==> src/rtl/riscv_fetch_pkg.sv <==
// Shared types and constants for the instruction fetch stage.
// A fetch buffer entry pairs an instruction word with the PC it was fetched from.
package riscv_fetch_pkg;

    localparam int              XLEN             = 32;
    localparam logic [XLEN-1:0] DEFAULT_RESET_PC = 32'h0000_0000;
    localparam logic [XLEN-1:0] IMEM_WORD_BYTES  = 32'd4;

    typedef struct packed {
        logic [XLEN-1:0] pc;
        logic [XLEN-1:0] inst;
    } fetch_entry_t;

    function automatic logic [XLEN-1:0] word_align(input logic [XLEN-1:0] addr);
        return {addr[XLEN-1:2], 2'b00};
    endfunction

endpackage

==> src/rtl/riscv_fetch_fifo.sv <==
// Small synchronous FIFO of fetch entries; flush wins over push and pop.
// Entries are cleared on reset so the head reads zero straight out of reset.
module riscv_fetch_fifo
    import riscv_fetch_pkg::*;
#(
    parameter int DEPTH = 2,
    localparam int PW   = $clog2(DEPTH),
    localparam int CW   = PW + 1
) (
    input  logic         clk,
    input  logic         rst_n,
    input  logic         i_push,
    input  logic         i_pop,
    input  logic         i_flush,
    input  fetch_entry_t i_data,
    output fetch_entry_t o_head,
    output logic [CW-1:0] o_count,
    output logic         o_empty,
    output logic         o_full
);

    fetch_entry_t  r_mem [DEPTH];
    logic [PW-1:0] r_wr_ptr;
    logic [PW-1:0] r_rd_ptr;
    logic [CW-1:0] r_count;
    logic          w_do_push;
    logic          w_do_pop;

    assign o_count   = r_count;
    assign o_empty   = (r_count == '0);
    assign o_full    = (r_count == CW'(DEPTH));
    assign o_head    = r_mem[r_rd_ptr];
    assign w_do_pop  = i_pop && !o_empty;
    assign w_do_push = i_push && (!o_full || w_do_pop);

    always_ff @(posedge clk or negedge rst_n) begin
        if (!rst_n) begin
            r_wr_ptr <= '0;
            r_rd_ptr <= '0;
            r_count  <= '0;
            for (int i = 0; i < DEPTH; i++) begin
                r_mem[i] <= '0;
            end
        end else if (i_flush) begin
            r_wr_ptr <= '0;
            r_rd_ptr <= '0;
            r_count  <= '0;
        end else begin
            if (w_do_push) begin
                r_mem[r_wr_ptr] <= i_data;
                r_wr_ptr        <= r_wr_ptr + 1'b1;
            end
            if (w_do_pop) begin
                r_rd_ptr <= r_rd_ptr + 1'b1;
            end
            r_count <= r_count + CW'(w_do_push) - CW'(w_do_pop);
        end
    end

    // Request credits should make a push into a full buffer impossible.
    assert property (@(posedge clk) disable iff (!rst_n) !(i_push && !i_flush && o_full));

endmodule

==> src/rtl/riscv_fetch.sv <==
// Fetch stage: owns the fetch PC, issues credit-limited word reads and buffers
// returned instructions for decode; redirects flush the buffer and drop stale responses.
module riscv_fetch
    import riscv_fetch_pkg::*;
#(
    parameter int                     WORD_LENGTH = XLEN,
    parameter logic [WORD_LENGTH-1:0] RESET_PC    = DEFAULT_RESET_PC,
    parameter int                     FIFO_DEPTH  = 2
) (
    input  logic                   clk,
    input  logic                   rst_n,
    output logic                   imem_req_valid,
    input  logic                   imem_req_ready,
    output logic [WORD_LENGTH-1:0] imem_req_addr,
    input  logic                   imem_resp_valid,
    input  logic [WORD_LENGTH-1:0] imem_resp_data,
    input  logic                   redirect_valid,
    input  logic [WORD_LENGTH-1:0] redirect_pc,
    output logic                   inst_valid,
    input  logic                   inst_ready,
    output logic [WORD_LENGTH-1:0] inst,
    output logic [WORD_LENGTH-1:0] inst_pc
);

    localparam int CW = $clog2(FIFO_DEPTH) + 1;

    logic [WORD_LENGTH-1:0] r_fetch_pc;
    logic [WORD_LENGTH-1:0] r_resp_pc;
    logic [CW-1:0]          r_inflight;
    logic [CW-1:0]          r_drop_cnt;

    logic [CW-1:0]          w_fifo_count;
    logic [CW:0]            w_credit_used;
    logic                   w_fifo_empty;
    logic                   w_fifo_full;
    logic                   w_req_valid;
    logic                   w_req_fire;
    logic                   w_resp_drop;
    logic                   w_push;
    logic                   w_pop;
    logic [WORD_LENGTH-1:0] w_target;
    fetch_entry_t           w_push_entry;
    fetch_entry_t           w_head;

    // Outstanding requests plus buffered entries never exceed the buffer size,
    // so every response is guaranteed a free slot.
    assign w_credit_used = {1'b0, r_inflight} + {1'b0, w_fifo_count};
    assign w_req_valid   = rst_n && (w_credit_used < (CW+1)'(FIFO_DEPTH)) && !redirect_valid;
    assign w_req_fire    = w_req_valid && imem_req_ready;
    assign w_resp_drop   = imem_resp_valid && (r_drop_cnt != '0);
    assign w_push        = imem_resp_valid && (r_drop_cnt == '0) && !redirect_valid;
    assign w_pop         = inst_valid && inst_ready;
    assign w_target      = word_align(redirect_pc);
    assign w_push_entry  = '{pc: r_resp_pc, inst: imem_resp_data};

    assign imem_req_valid = w_req_valid;
    assign imem_req_addr  = r_fetch_pc;
    assign inst_valid     = !w_fifo_empty;
    assign inst           = w_fifo_empty ? '0 : w_head.inst;
    assign inst_pc        = w_fifo_empty ? '0 : w_head.pc;

    always_ff @(posedge clk or negedge rst_n) begin
        if (!rst_n) begin
            r_fetch_pc <= RESET_PC;
            r_resp_pc  <= RESET_PC;
            r_inflight <= '0;
            r_drop_cnt <= '0;
        end else if (redirect_valid) begin
            // Everything still outstanding after this cycle belongs to the old stream.
            r_fetch_pc <= w_target;
            r_resp_pc  <= w_target;
            r_inflight <= r_inflight - CW'(imem_resp_valid);
            r_drop_cnt <= r_inflight - CW'(imem_resp_valid);
        end else begin
            if (w_req_fire) begin
                r_fetch_pc <= r_fetch_pc + IMEM_WORD_BYTES;
            end
            if (w_push) begin
                r_resp_pc <= r_resp_pc + IMEM_WORD_BYTES;
            end
            if (w_resp_drop) begin
                r_drop_cnt <= r_drop_cnt - 1'b1;
            end
            r_inflight <= r_inflight + CW'(w_req_fire) - CW'(imem_resp_valid);
        end
    end

    riscv_fetch_fifo #(
        .DEPTH (FIFO_DEPTH)
    ) u_fifo (
        .clk     (clk),
        .rst_n   (rst_n),
        .i_push  (w_push),
        .i_pop   (w_pop),
        .i_flush (redirect_valid),
        .i_data  (w_push_entry),
        .o_head  (w_head),
        .o_count (w_fifo_count),
        .o_empty (w_fifo_empty),
        .o_full  (w_fifo_full)
    );

    logic w_unused;
    assign w_unused = w_fifo_full;

endmodule

==> config.mk <==
export PLATFORM = ihp-sg13g2
export DESIGN_NAME = riscv_fetch
export DESIGN_NICKNAME = d
export VERILOG_FILES = /design/src/rtl/riscv_fetch_pkg.sv /design/src/rtl/riscv_fetch_fifo.sv /design/src/rtl/riscv_fetch.sv
export SDC_FILE = /design/constraint.sdc
export NUM_CORES = 1
export LEC_CHECK = 0
export BUFFER_PORTS_ARGS = -buffer_cell sg13g2_buf_4
export CORE_ASPECT_RATIO = 0.6
export CORE_UTILIZATION = 54
export CTS_CLUSTER_DIAMETER = 40
export DETAILED_ROUTE_END_ITERATION = 10
export PLACE_DENSITY = 0.88
export REMOVE_ABC_BUFFERS = 1
export SYNTH_ARGS = -nofsm -noshare
export SYNTH_HDL_FRONTEND = slang
export SYNTH_SLANG_ARGS = --single-unit
export TNS_END_PERCENT = 5
==> constraint.sdc <==
create_clock -name clk -period 3.1 [get_ports clk]
set_clock_uncertainty 0.2 [all_clocks]
set_input_delay 0 -clock clk [delete_from_list [all_inputs] [get_ports clk]]
set_output_delay 0 -clock clk [all_outputs]
set_load 0.02 [all_outputs]
==> results of run 1 <==
[metrics by stage]
stage	hold slack (ns)	std cells	instance area, um^2
after global placement	-0.0269	1145	20100
after CTS	0.000197	1306	23500
after floorplan	-0.144	878	17000
final	0.0183	1316	23600
after detailed placement	-0.0253	1145	20100
after global routing	-0.00946	1316	23600
[routing by layer]
metal	vias up	GRT usage [%]	routed length, um
Metal1	4177	-	-
Metal5	-	0	16
Metal2	3777	27.4	21100
Metal4	3	0.227	1400
Metal3	256	17.1	17400
[timing repair]
action | in CTS | in global routing
setup buffers | 0 | 0
hold buffers | 112 | 10
setup endpoints to repair | 0 | 0
hold endpoints to repair | 137 | 12
[cells by family (layout without fill, tap and decap cells)]
| family | count (synthesis) | after routing | synth area share [%] |
|---|---|---|---|
| multiplexers | 129 | 129 | 13.0 |
| buffers and inverters | 111 | 455 | 6.49 |
| other | 1 | 4 | 0.0402 |
| AO/OA/AOI/OAI | 138 | 138 | 7.18 |
| flip-flops | 192 | 192 | 52.1 |
| XOR/XNOR | 37 | 37 | 2.98 |
| AND/OR/NAND/NOR | 361 | 361 | 18.2 |
[synth_stat cells]
cell	n	share of area, %
nand2b_2	1	0.080
or3_1	6	0.42
xnor2_1	28	2.3
nand2_1	121	4.9
nand3b_1	7	0.49
nand4_1	26	1.6
and3_1	4	0.28
a221oi_1	3	0.24
nor4_1	15	0.90
nor3_1	9	0.45
and4_2	2	0.18
or2_1	1	0.050
tielo	1	0.040
a22oi_1	5	0.30
buf_8	19	2.5
nor3_2	1	0.090
buf_2	19	0.96
a21oi_1	72	3.6
nor2_1	26	1.0
nand3_1	36	1.8
and2_1	11	0.55
nor4_2	4	0.48
nand2b_1	67	3.4
o21ai_1	53	2.7
buf_1	49	2.0
or4_1	3	0.24
or2_2	1	0.060
a21o_1	5	0.35
inv_1	17	0.51
dfrbpq_1	192	52
mux2_1	129	13
nor2b_1	11	0.55
and4_1	8	0.64
xor2_1	9	0.72
buf_4	7	0.56
nor2b_2	1	0.070
[power breakdown]
group / switching, uW / internal, uW
Sequential: 375 / 4520
Combinational: 692 / 958
Clock: 751 / 1530
[path summary, 6_finish.rpt]
path                                                    from  cells after the start                       endpoint
min in group asynchronous                              rst_n                      3        r_inflight[1]$_DFF_PN0_
max in group asynchronous                              rst_n                      7  u_fifo.r_mem[108]$_DFFE_PN0P_
worst max-delay path               r_drop_cnt[1]$_DFFE_PN0P_                      6   u_fifo.r_mem[69]$_DFFE_PN0P_
worst min-delay path                      imem_resp_data[31]                      3   u_fifo.r_mem[95]$_DFFE_PN0P_
worst min register to register  u_fifo.r_mem[71]$_DFFE_PN0P_                      1   u_fifo.r_mem[71]$_DFFE_PN0P_
worst max register to register     r_drop_cnt[1]$_DFFE_PN0P_                      6   u_fifo.r_mem[69]$_DFFE_PN0P_
[sequential cells by signal, summed over array words and instances, names as in the netlist]
name / count
imem_req_addr: 30
u_fifo.r_wr_ptr: 1
r_drop_cnt: 2
r_resp_pc: 30
r_inflight: 2
u_fifo.r_mem: 124
u_fifo.o_count: 2
u_fifo.r_rd_ptr: 1
[area by class of cell]
type	instances	area (um^2)	area share, %
Clock buffer	49	1500	6.37
Multi-Input combinational cell	665	7460	31.6
Inverter	17	92.5	0.392
Timing Repair Buffer	389	5130	21.7
Sequential cell	192	9410	39.8
Tie cell	4	29.0	0.123
[placed cells by master (no fill, tap or decap), types with 4 or more instances in the layout]
| cell type | instances |
|---|---|
| buf_4 | 161 |
| o21ai_1 | 53 |
| and3_1 | 4 |
| and2_1 | 11 |
| nand2_1 | 121 |
| a22oi_1 | 5 |
| nand2b_1 | 67 |
| xor2_1 | 9 |
| nand4_1 | 26 |
| nor2b_1 | 11 |
| a21oi_1 | 72 |
| buf_16 | 16 |
| nor3_1 | 9 |
| nand3b_1 | 7 |
| and4_1 | 8 |
| buf_8 | 35 |
| nor4_1 | 15 |
| a21o_1 | 5 |
| nor2_1 | 26 |
| buf_1 | 103 |
| tielo | 4 |
| dlygate4sd3_1 | 122 |
| nor4_2 | 4 |
| nand3_1 | 36 |
| xnor2_1 | 28 |
| inv_1 | 17 |
| mux2_1 | 129 |
| dfrbpq_1 | 192 |
| or3_1 | 6 |
[worst min-delay path, cell delays in order]
cell           delay (ns)
dlygate4sd3_1        0.36
buf_4                0.08
mux2_1               0.11
==> results_dict.tcl, run 1 <==
set metrics [dict create \
    rsz0062_at_grt "no" \
    synth_seq_area_share_pct 52.1 \
    finalSetupViolCount 0 \
    leakage_uw 0.812 \
    drtPass1Iterations 4 \
    critical_path_class "flop to flop" \
    cts_resized 0 \
    grt_pass1_vias 8326 \
    finalWorstSetupSlack_ns 0.951 \
    status "finished with violations" \
    antenna_found_initial 0 \
    start_kind "flop" \
    cts.sinks 192 \
    drive_gt1_share_pct 16.9 \
    crit_arrival_ns 2.20 \
    hold_viol_final 0 \
    cts_buffers 49 \
    ir_drop_mv 7.61 \
    setup_tns_ns 0 \
    violations "fanout limit" \
    ys_warn_count 1 \
    ys_types 36 \
    rows 37 \
    synthCells 969 \
    critPathBufInv 2 \
    drv_fanout 1 \
    power_density_nw_per_um2 373 \
    critical-path-top-delay-family "simple AND/OR/NAND/NOR gates" \
    relSlewSlack_pct 75.8 \
    synthToLayoutAreaGrowth_pct 30.9 \
    worstPathCellList "nand2b_2, nor3_1, nor2b_1, buf_1, buf_1, mux2_1" \
    placement.io_buffers 161 \
    slowest_delay_ns 0.46 \
    ff2ff_setup_slack_ns 0.95 \
    required_ns 3.15 \
    slowest_stage "nor2b_1" \
    grt_pass1_wl_um 60900 \
    syn_area_um2 18000 \
    drv_cap 0 \
    tightest_slew_ns 0.606 \
    core-area_um2 33000 \
    grt_max_degree 17 \
    dp_hpwl_um 29300 \
    drv_slew 0 \
    max_freq_mhz 465 \
    fillers 1325 \
    initial_core_util_pct 54.7 \
    avgViaCountPerCell 6.24 \
    finalPower_uw 8820 \
    cpMostUsedCell "buf_1" \
    die_y_um 177 \
    grt_use_total_pct 10.9 \
    cts_tree "built" \
    synth_seq_cells 192 \
    final_util_pct 71.7 \
    syn_avg_cell_area_um2 18.6 \
    cts-root-buf "buf_8" \
    dieArea_um2 47900 \
    cts_max_level 5 \
    period_share_pct 69.3 \
    cts_buffer_depth 3 \
    clock_latency_ns 0.37 \
    clkSlewWorstSetupHoldPaths_ns 0.03 \
    antenna_cells 0 \
    wl_per_cell_um 30.3 \
    cp_max_fo 8 \
    min_period_ns 2.15 \
    drtAntennaViolNets 0 \
    vias 8213 \
    wirelength_um 39900 \
    drt_iter0_markers 496 \
    grt_overflow_total 0 \
    nNetsFinal 1388 \
    taps 0 \
    hp-class "input port to flop" \
    die_w_um 271 \
    critPathCaptureType "flop" \
    drc 0 \
    post-place-ws_ns 1.00 \
    place_congestion 0.527 \
    io_pins 168 \
]
Power figures use the tool's default switching activity.
==> run 2: changes to the inputs <==
- ABC_AREA: default -> 1
- CORE_UTILIZATION: 54 -> 51
- clock period: 3.1 -> 1.7 ns (I/O delays scaled with it)
==> results_dict.tcl, run 2 <==
set metrics [dict create \
    slowest_delay_ns 0.19 \
    grt_pass1_wl_um 65800 \
    synth_seq_area_share_pct 55.3 \
    clkSlewWorstSetupHoldPaths_ns 0.03 \
    critPathCaptureType "flop" \
    grt_max_degree 17 \
    muxShareOfSynthArea_pct 0 \
    drtPass1Iterations 5 \
    regArea_um2 9410 \
    synth_area_leader_cell "dfrbpq_1" \
    wirelength_um 42800 \
    grt_pass1_vias 9474 \
    critPathBufInv 4 \
    avgViaCountPerCell 6.05 \
    dieArea_um2 47800 \
    finalWorstSetupSlack_ns -0.878 \
    grt_overflow_total 0 \
    post-place-ws_ns -0.816 \
    drt_iter0_markers 711 \
    p_comb_share_pct 19.8 \
    required_ns 1.74 \
    ys_warn_count 1 \
    fillers 1376 \
    slowest_stage "dfrbpq_1" \
    antenna_found_initial 0 \
    final_util_pct 73.4 \
    finalPower_uw 16400 \
    yosysMostFrequentCell "o21ai_1" \
    grt_busiest_layer "Metal2" \
    drv_slew 0 \
    cts_buffer_depth 3 \
    p_sw_uw 3870 \
    synth_area_leaders "dfrbpq_1 55%, o21ai_1 13%, nand2_1 8.4%" \
    drc 0 \
    min_period_ns 2.58 \
    use_metal4_pct 0.182 \
    final_common_cell "o21ai_1" \
    relSlewSlack_pct 89.4 \
    sw_frac_of_total_pct 23.6 \
    synthToLayoutAreaGrowth_pct 41.9 \
    cpMostUsedCell "nor3_2" \
    leakage_uw 0.771 \
    vias 9713 \
    critical-path-top-delay-family "simple AND/OR/NAND/NOR gates" \
    largest_reg_flops 124 \
    drv_cap 0 \
    place_inst 1438 \
    taps 0 \
    core-area_um2 32900 \
    cp_max_fo 4 \
    cts_tree "built" \
    worstPathCellList "nand3_1, nor2_2, nand4_1, buf_2, nor3_2, nand4_1, buf_2, nor3_2, nand4_1, nor3_2, nand3_1, nor3_2, nand3_1, buf_1, nor3_2, buf_1, nor2_1, nand2_1, a21oi_1" \
    synth_compound_area_share_pct 19.9 \
    violations "fanout limit, setup timing" \
    status "finished with violations" \
    drv_fanout 1 \
    synth_seq_cells 192 \
    cts.sinks 192 \
    ir_drop_mv 8.35 \
    ys_types 24 \
    cts_max_level 5 \
    crit_arrival_ns 2.62 \
    grtUsagemetal3_pct 18.2 \
    grt_use_total_pct 11.6 \
    hold_viol_final 0 \
    dp_hpwl_um 30600 \
    netlist.area_leader.share_pct 55.3 \
    finalSetupViolCount 33 \
    yosys.area_share.simple_pct 14.0 \
    max_freq_mhz 388 \
    syn_area_um2 17000 \
    clock_power_share_pct 25.7 \
    p_int_uw 12500 \
    rsz0062_at_grt "yes" \
    power_density_nw_per_um2 677 \
    period_share_pct 152 \
    regMostFlops "u_fifo.r_mem" \
    initial_core_util_pct 51.7 \
    io_pins 168 \
    synthFlopType "dfrbpq_1" \
    clock_latency_ns 0.37 \
    yosys-top-cells-count "236 x o21ai_1, 197 x nand2_1, 192 x dfrbpq_1, 160 x inv_1, 89 x a21oi_1" \
    syn_avg_cell_area_um2 15.2 \
    cts-root-buf "buf_8" \
    hold_ws_ns 0.0153 \
    synth-xor-area-share_pct 2.47 \
    final-instance-count-excl-fill 1606 \
    tightest_slew_ns 0.266 \
    die_y_um 177 \
    critical_path_class "flop to flop" \
    drive_gt1_share_pct 19.2 \
    hp-class "input port to flop" \
    metal2_usage_pct 29.4 \
    seqPwrFrac_pct 54.5 \
    placement.io_buffers 161 \
    antenna_cells 0 \
    synthCells 1117 \
    place_congestion 0.510 \
    rows 37 \
    synth_comb_area_leader "compound AO/OA/AOI/OAI gates" \
    start_kind "flop" \
    wl_per_cell_um 26.7 \
    multi_input_area_um2 6280 \
    cts_buffers 49 \
    die_w_um 271 \
    drtAntennaViolNets 0 \
    final_cell_mix "236 x o21ai_1, 195 x buf_1, 189 x dfrbpq_1" \
    nNetsFinal 1678 \
]
run 2: final cells by class:
cell class                      count  area share, %
Multi-Input combinational cell    691           26.0
Clock buffer                       49           6.23
Sequential cell                   192           39.0
Inverter                          160           3.66
Tie cell                            4          0.120
Timing Repair Buffer              510           25.0
run 2: cells by family after synthesis:
kind of cell	after synthesis
xor gates and xnor gates	29
and+or+nand+nor	296
other	1
DFF	192
AOI/OAI and AO/OA	366
buffers and inverters	233
run 2: final timing paths:
kind / start / end / slack [ns] / depth (start not counted)
max: r_resp_pc[2]$_DFFE_PN0P_ / r_resp_pc[29]$_DFFE_PN0P_ / -0.88 / 19
min: imem_resp_data[29] / u_fifo.r_mem[29]$_DFFE_PN0P_ / 0.02 / 4
max reg2reg: r_resp_pc[2]$_DFFE_PN0P_ / r_resp_pc[29]$_DFFE_PN0P_ / -0.88 / 19
min reg2reg: u_fifo.r_mem[49]$_DFFE_PN0P_ / u_fifo.r_mem[49]$_DFFE_PN0P_ / 0.09 / 2
max in group asynchronous: rst_n / u_fifo.r_mem[100]$_DFFE_PN0P_ / 0.46 / 5
min in group asynchronous: rst_n / u_fifo.r_mem[111]$_DFFE_PN0P_ / 0.20 / 3
run 2: tightest hold or removal path, cell delays in order:
cell and delay (ns):
dlygate4sd3_1 0.36, buf_4 0.08, inv_1 0.05, o21ai_1 0.06
run 2: layer usage:
layer / vias to the layer above / routed length, um
Metal5: - / 27
Metal4: 5 / 2520
Metal3: 433 / 18600
Metal2: 4472 / 21700
Metal1: 4803 / -
run 2: power groups by stage:
stage	combinational [uW]	clock, uW	sequential [uW]
2_1_floorplan	1570	0	8870
3_3_place_gp	2800	0	8870
3_5_place_dp	2940	0	8930
4_1_cts	3160	4200	8890
5_1_grt	3570	4420	9030
6_report	3240	4200	8920
run 2: timing repair:
item                                   4_1_cts  5_1_grt
setup endpoints to repair                   78      168
hold buffers                                95        1
gates resized for setup                     17       38
setup buffers                               29       11
endpoints found under the hold margin      165        2
pin swaps                                    6       15
run 2: through the flow:
step / setup TNS [ns] / cell area [um^2]
floorplan: -255.12 / 16500
global placement: -9.43 / 20700
detailed placement: -12.99 / 20800
CTS: -14.01 / 24100
global route: -22.29 / 24200
finish: -14.69 / 24200
==> run 3: changes to the inputs <==
- ABC_AREA: 1 -> default
- CORE_UTILIZATION: 51 -> 52
- PLACE_DENSITY: 0.88 -> 0.89
==> results_dict.tcl, run 3 (synthesis results as in run 1) <==
set metrics [dict create \
    clock_power_share_pct 26.0 \
    power_density_nw_per_um2 678 \
    placement.io_buffers 161 \
    regMostFlops "u_fifo.r_mem" \
    ir_drop_mv 7.98 \
    r2r-start "imem_req_addr[9]$_DFFE_PN0P_" \
    initial_core_util_pct 53.8 \
    rsz0062_at_grt "yes" \
    p_comb_share_pct 18.9 \
    violations "fanout limit" \
    max_freq_mhz 605 \
    drc 0 \
    place_congestion 0.517 \
    final_util_pct 71.1 \
    r2r_cells 6 \
    hold_ws_ns 0.0107 \
    required_ns 1.75 \
    cts_tree "built" \
    cp_max_fo 2 \
    dieArea_um2 49400 \
    die_y_um 179 \
    drv_fanout 1 \
    p_sw_uw 3360 \
    dp_hpwl_um 28900 \
    min_period_ns 1.65 \
    critical_path_class "input port to flop" \
    cts_buffers 49 \
    ff2ff_setup_slack_ns 0.08 \
    nNetsFinal 1406 \
    die_w_um 275 \
    core-area_um2 33600 \
    grt_max_degree 17 \
    cts.sinks 192 \
    period_share_pct 97.2 \
    seqPwrFrac_pct 55.1 \
    timing.critical_path.from "redirect_pc[4]" \
    drive_gt1_share_pct 20.0 \
    cts_max_level 5 \
    hp-class "input port to flop" \
    sw_frac_of_total_pct 20.8 \
    wl_per_cell_um 30.3 \
    drtPass1Iterations 5 \
    io_pins 168 \
    rows 37 \
    final_cell_mix "190 x dfrbpq_1, 170 x buf_4, 129 x mux2_1" \
    antenna_cells 0 \
    grt_pass1_wl_um 61700 \
    cts_buffer_depth 3 \
    drv_cap 0 \
    grt_overflow_total 0 \
    drv_slew 0 \
    wirelength_um 40400 \
    avgViaCountPerCell 6.19 \
    vias 8252 \
    fillers 1378 \
    final_common_cell "dfrbpq_1" \
    p_int_uw 12800 \
    hold_viol_final 0 \
    clkSlewWorstSetupHoldPaths_ns 0.03 \
    taps 0 \
    grt_use_total_pct 10.7 \
    crit_arrival_ns 1.70 \
    min_from "imem_resp_data[29]" \
    largest_reg_flops 124 \
    hold_end "u_fifo.r_mem[29]$_DFFE_PN0P_" \
    finalSetupViolCount 0 \
    leakage_uw 0.837 \
    synthToLayoutAreaGrowth_pct 32.2 \
    critPathCaptureType "flop" \
    clock_latency_ns 0.37 \
    cts-root-buf "buf_8" \
    tightest_slew_ns 0.292 \
    relSlewSlack_pct 88.4 \
    antenna_found_initial 0 \
    drtAntennaViolNets 0 \
    r2r-end "imem_req_addr[20]$_DFFE_PN0P_" \
    min_delay_path_depth 3 \
    start_kind "input port" \
    drt_iter0_markers 641 \
    status "finished with violations" \
    grt_pass1_vias 8561 \
]
==> run 3: repair_timing <==
action	in CTS	in global routing
hold buffers	105	4
pin swaps	0	5
setup buffers	0	7
hold endpoints to repair	166	5
gates resized for setup	1	10
setup endpoints to repair	45	53
==> run 3: cell type report <==
type	count	area, um^2	area share (%)
clock buffer	49	1500	6.31
timing repair buffer	407	5340	22.4
sequential	192	9410	39.4
tie	4	29.0	0.122
multi-input combinational	665	7480	31.4
inverter	17	92.5	0.388
==> run 3: worst max-delay path, stage by stage <==
cell and delay [ns]:
dlygate4sd3_1 0.35, buf_4 0.09, dlygate4sd3_1 0.37, nand2_1 0.05, dlygate4sd3_1 0.39, o21ai_1 0.06, dlygate4sd3_1 0.40
==> run 3: per-layer routing <==
layer   share of wire [%]  up-vias  wire length [um]  GRT usage [%]
Metal1                  -     4206                 -              -
Metal5              0.087        -                35              0
Metal2                 54     3833             21900           27.5
Metal3                 43      206             17500           16.6
Metal4                2.4        7               969         0.0452
==> run 3: worst max-delay path by stage <==
stage / slack [ns] / endpoint
after floorplan: -1.45 / u_fifo.r_mem[100]$_DFFE_PN0P_
after global placement: 0.15 / u_fifo.r_mem[84]$_DFFE_PN0P_
after detailed placement: 0.04 / r_resp_pc[30]$_DFFE_PN0P_
after CTS: 0.02 / imem_req_addr[29]$_DFFE_PN0P_
after global routing: -0.05 / imem_req_addr[20]$_DFFE_PN0P_
final: 0.05 / r_resp_pc[4]$_DFFE_PN0P_
==> run 3: through the flow <==
step	total power (uW)	cells	TNS, ns	area (um^2)	worst slack (ns)
floorplan	10700	878	-131.11	17000	-1.45
global placement	11600	1169	0	20500	0.153
detailed placement	11800	1169	0	20500	0.0382
CTS	16200	1323	0	23700	0.0237
global route	16800	1334	-0.167	23900	-0.0464
finish	16200	1334	0	23900	0.0473
==> run 3: power groups by stage <==
stage	clock (uW)	combinational, uW	sequential, uW
4_1_cts	4230	3030	8900
3_5_place_dp	0	2860	8930
3_3_place_gp	0	2760	8880
6_report	4200	3060	8910
2_1_floorplan	0	1870	8790
5_1_grt	4430	3330	9040
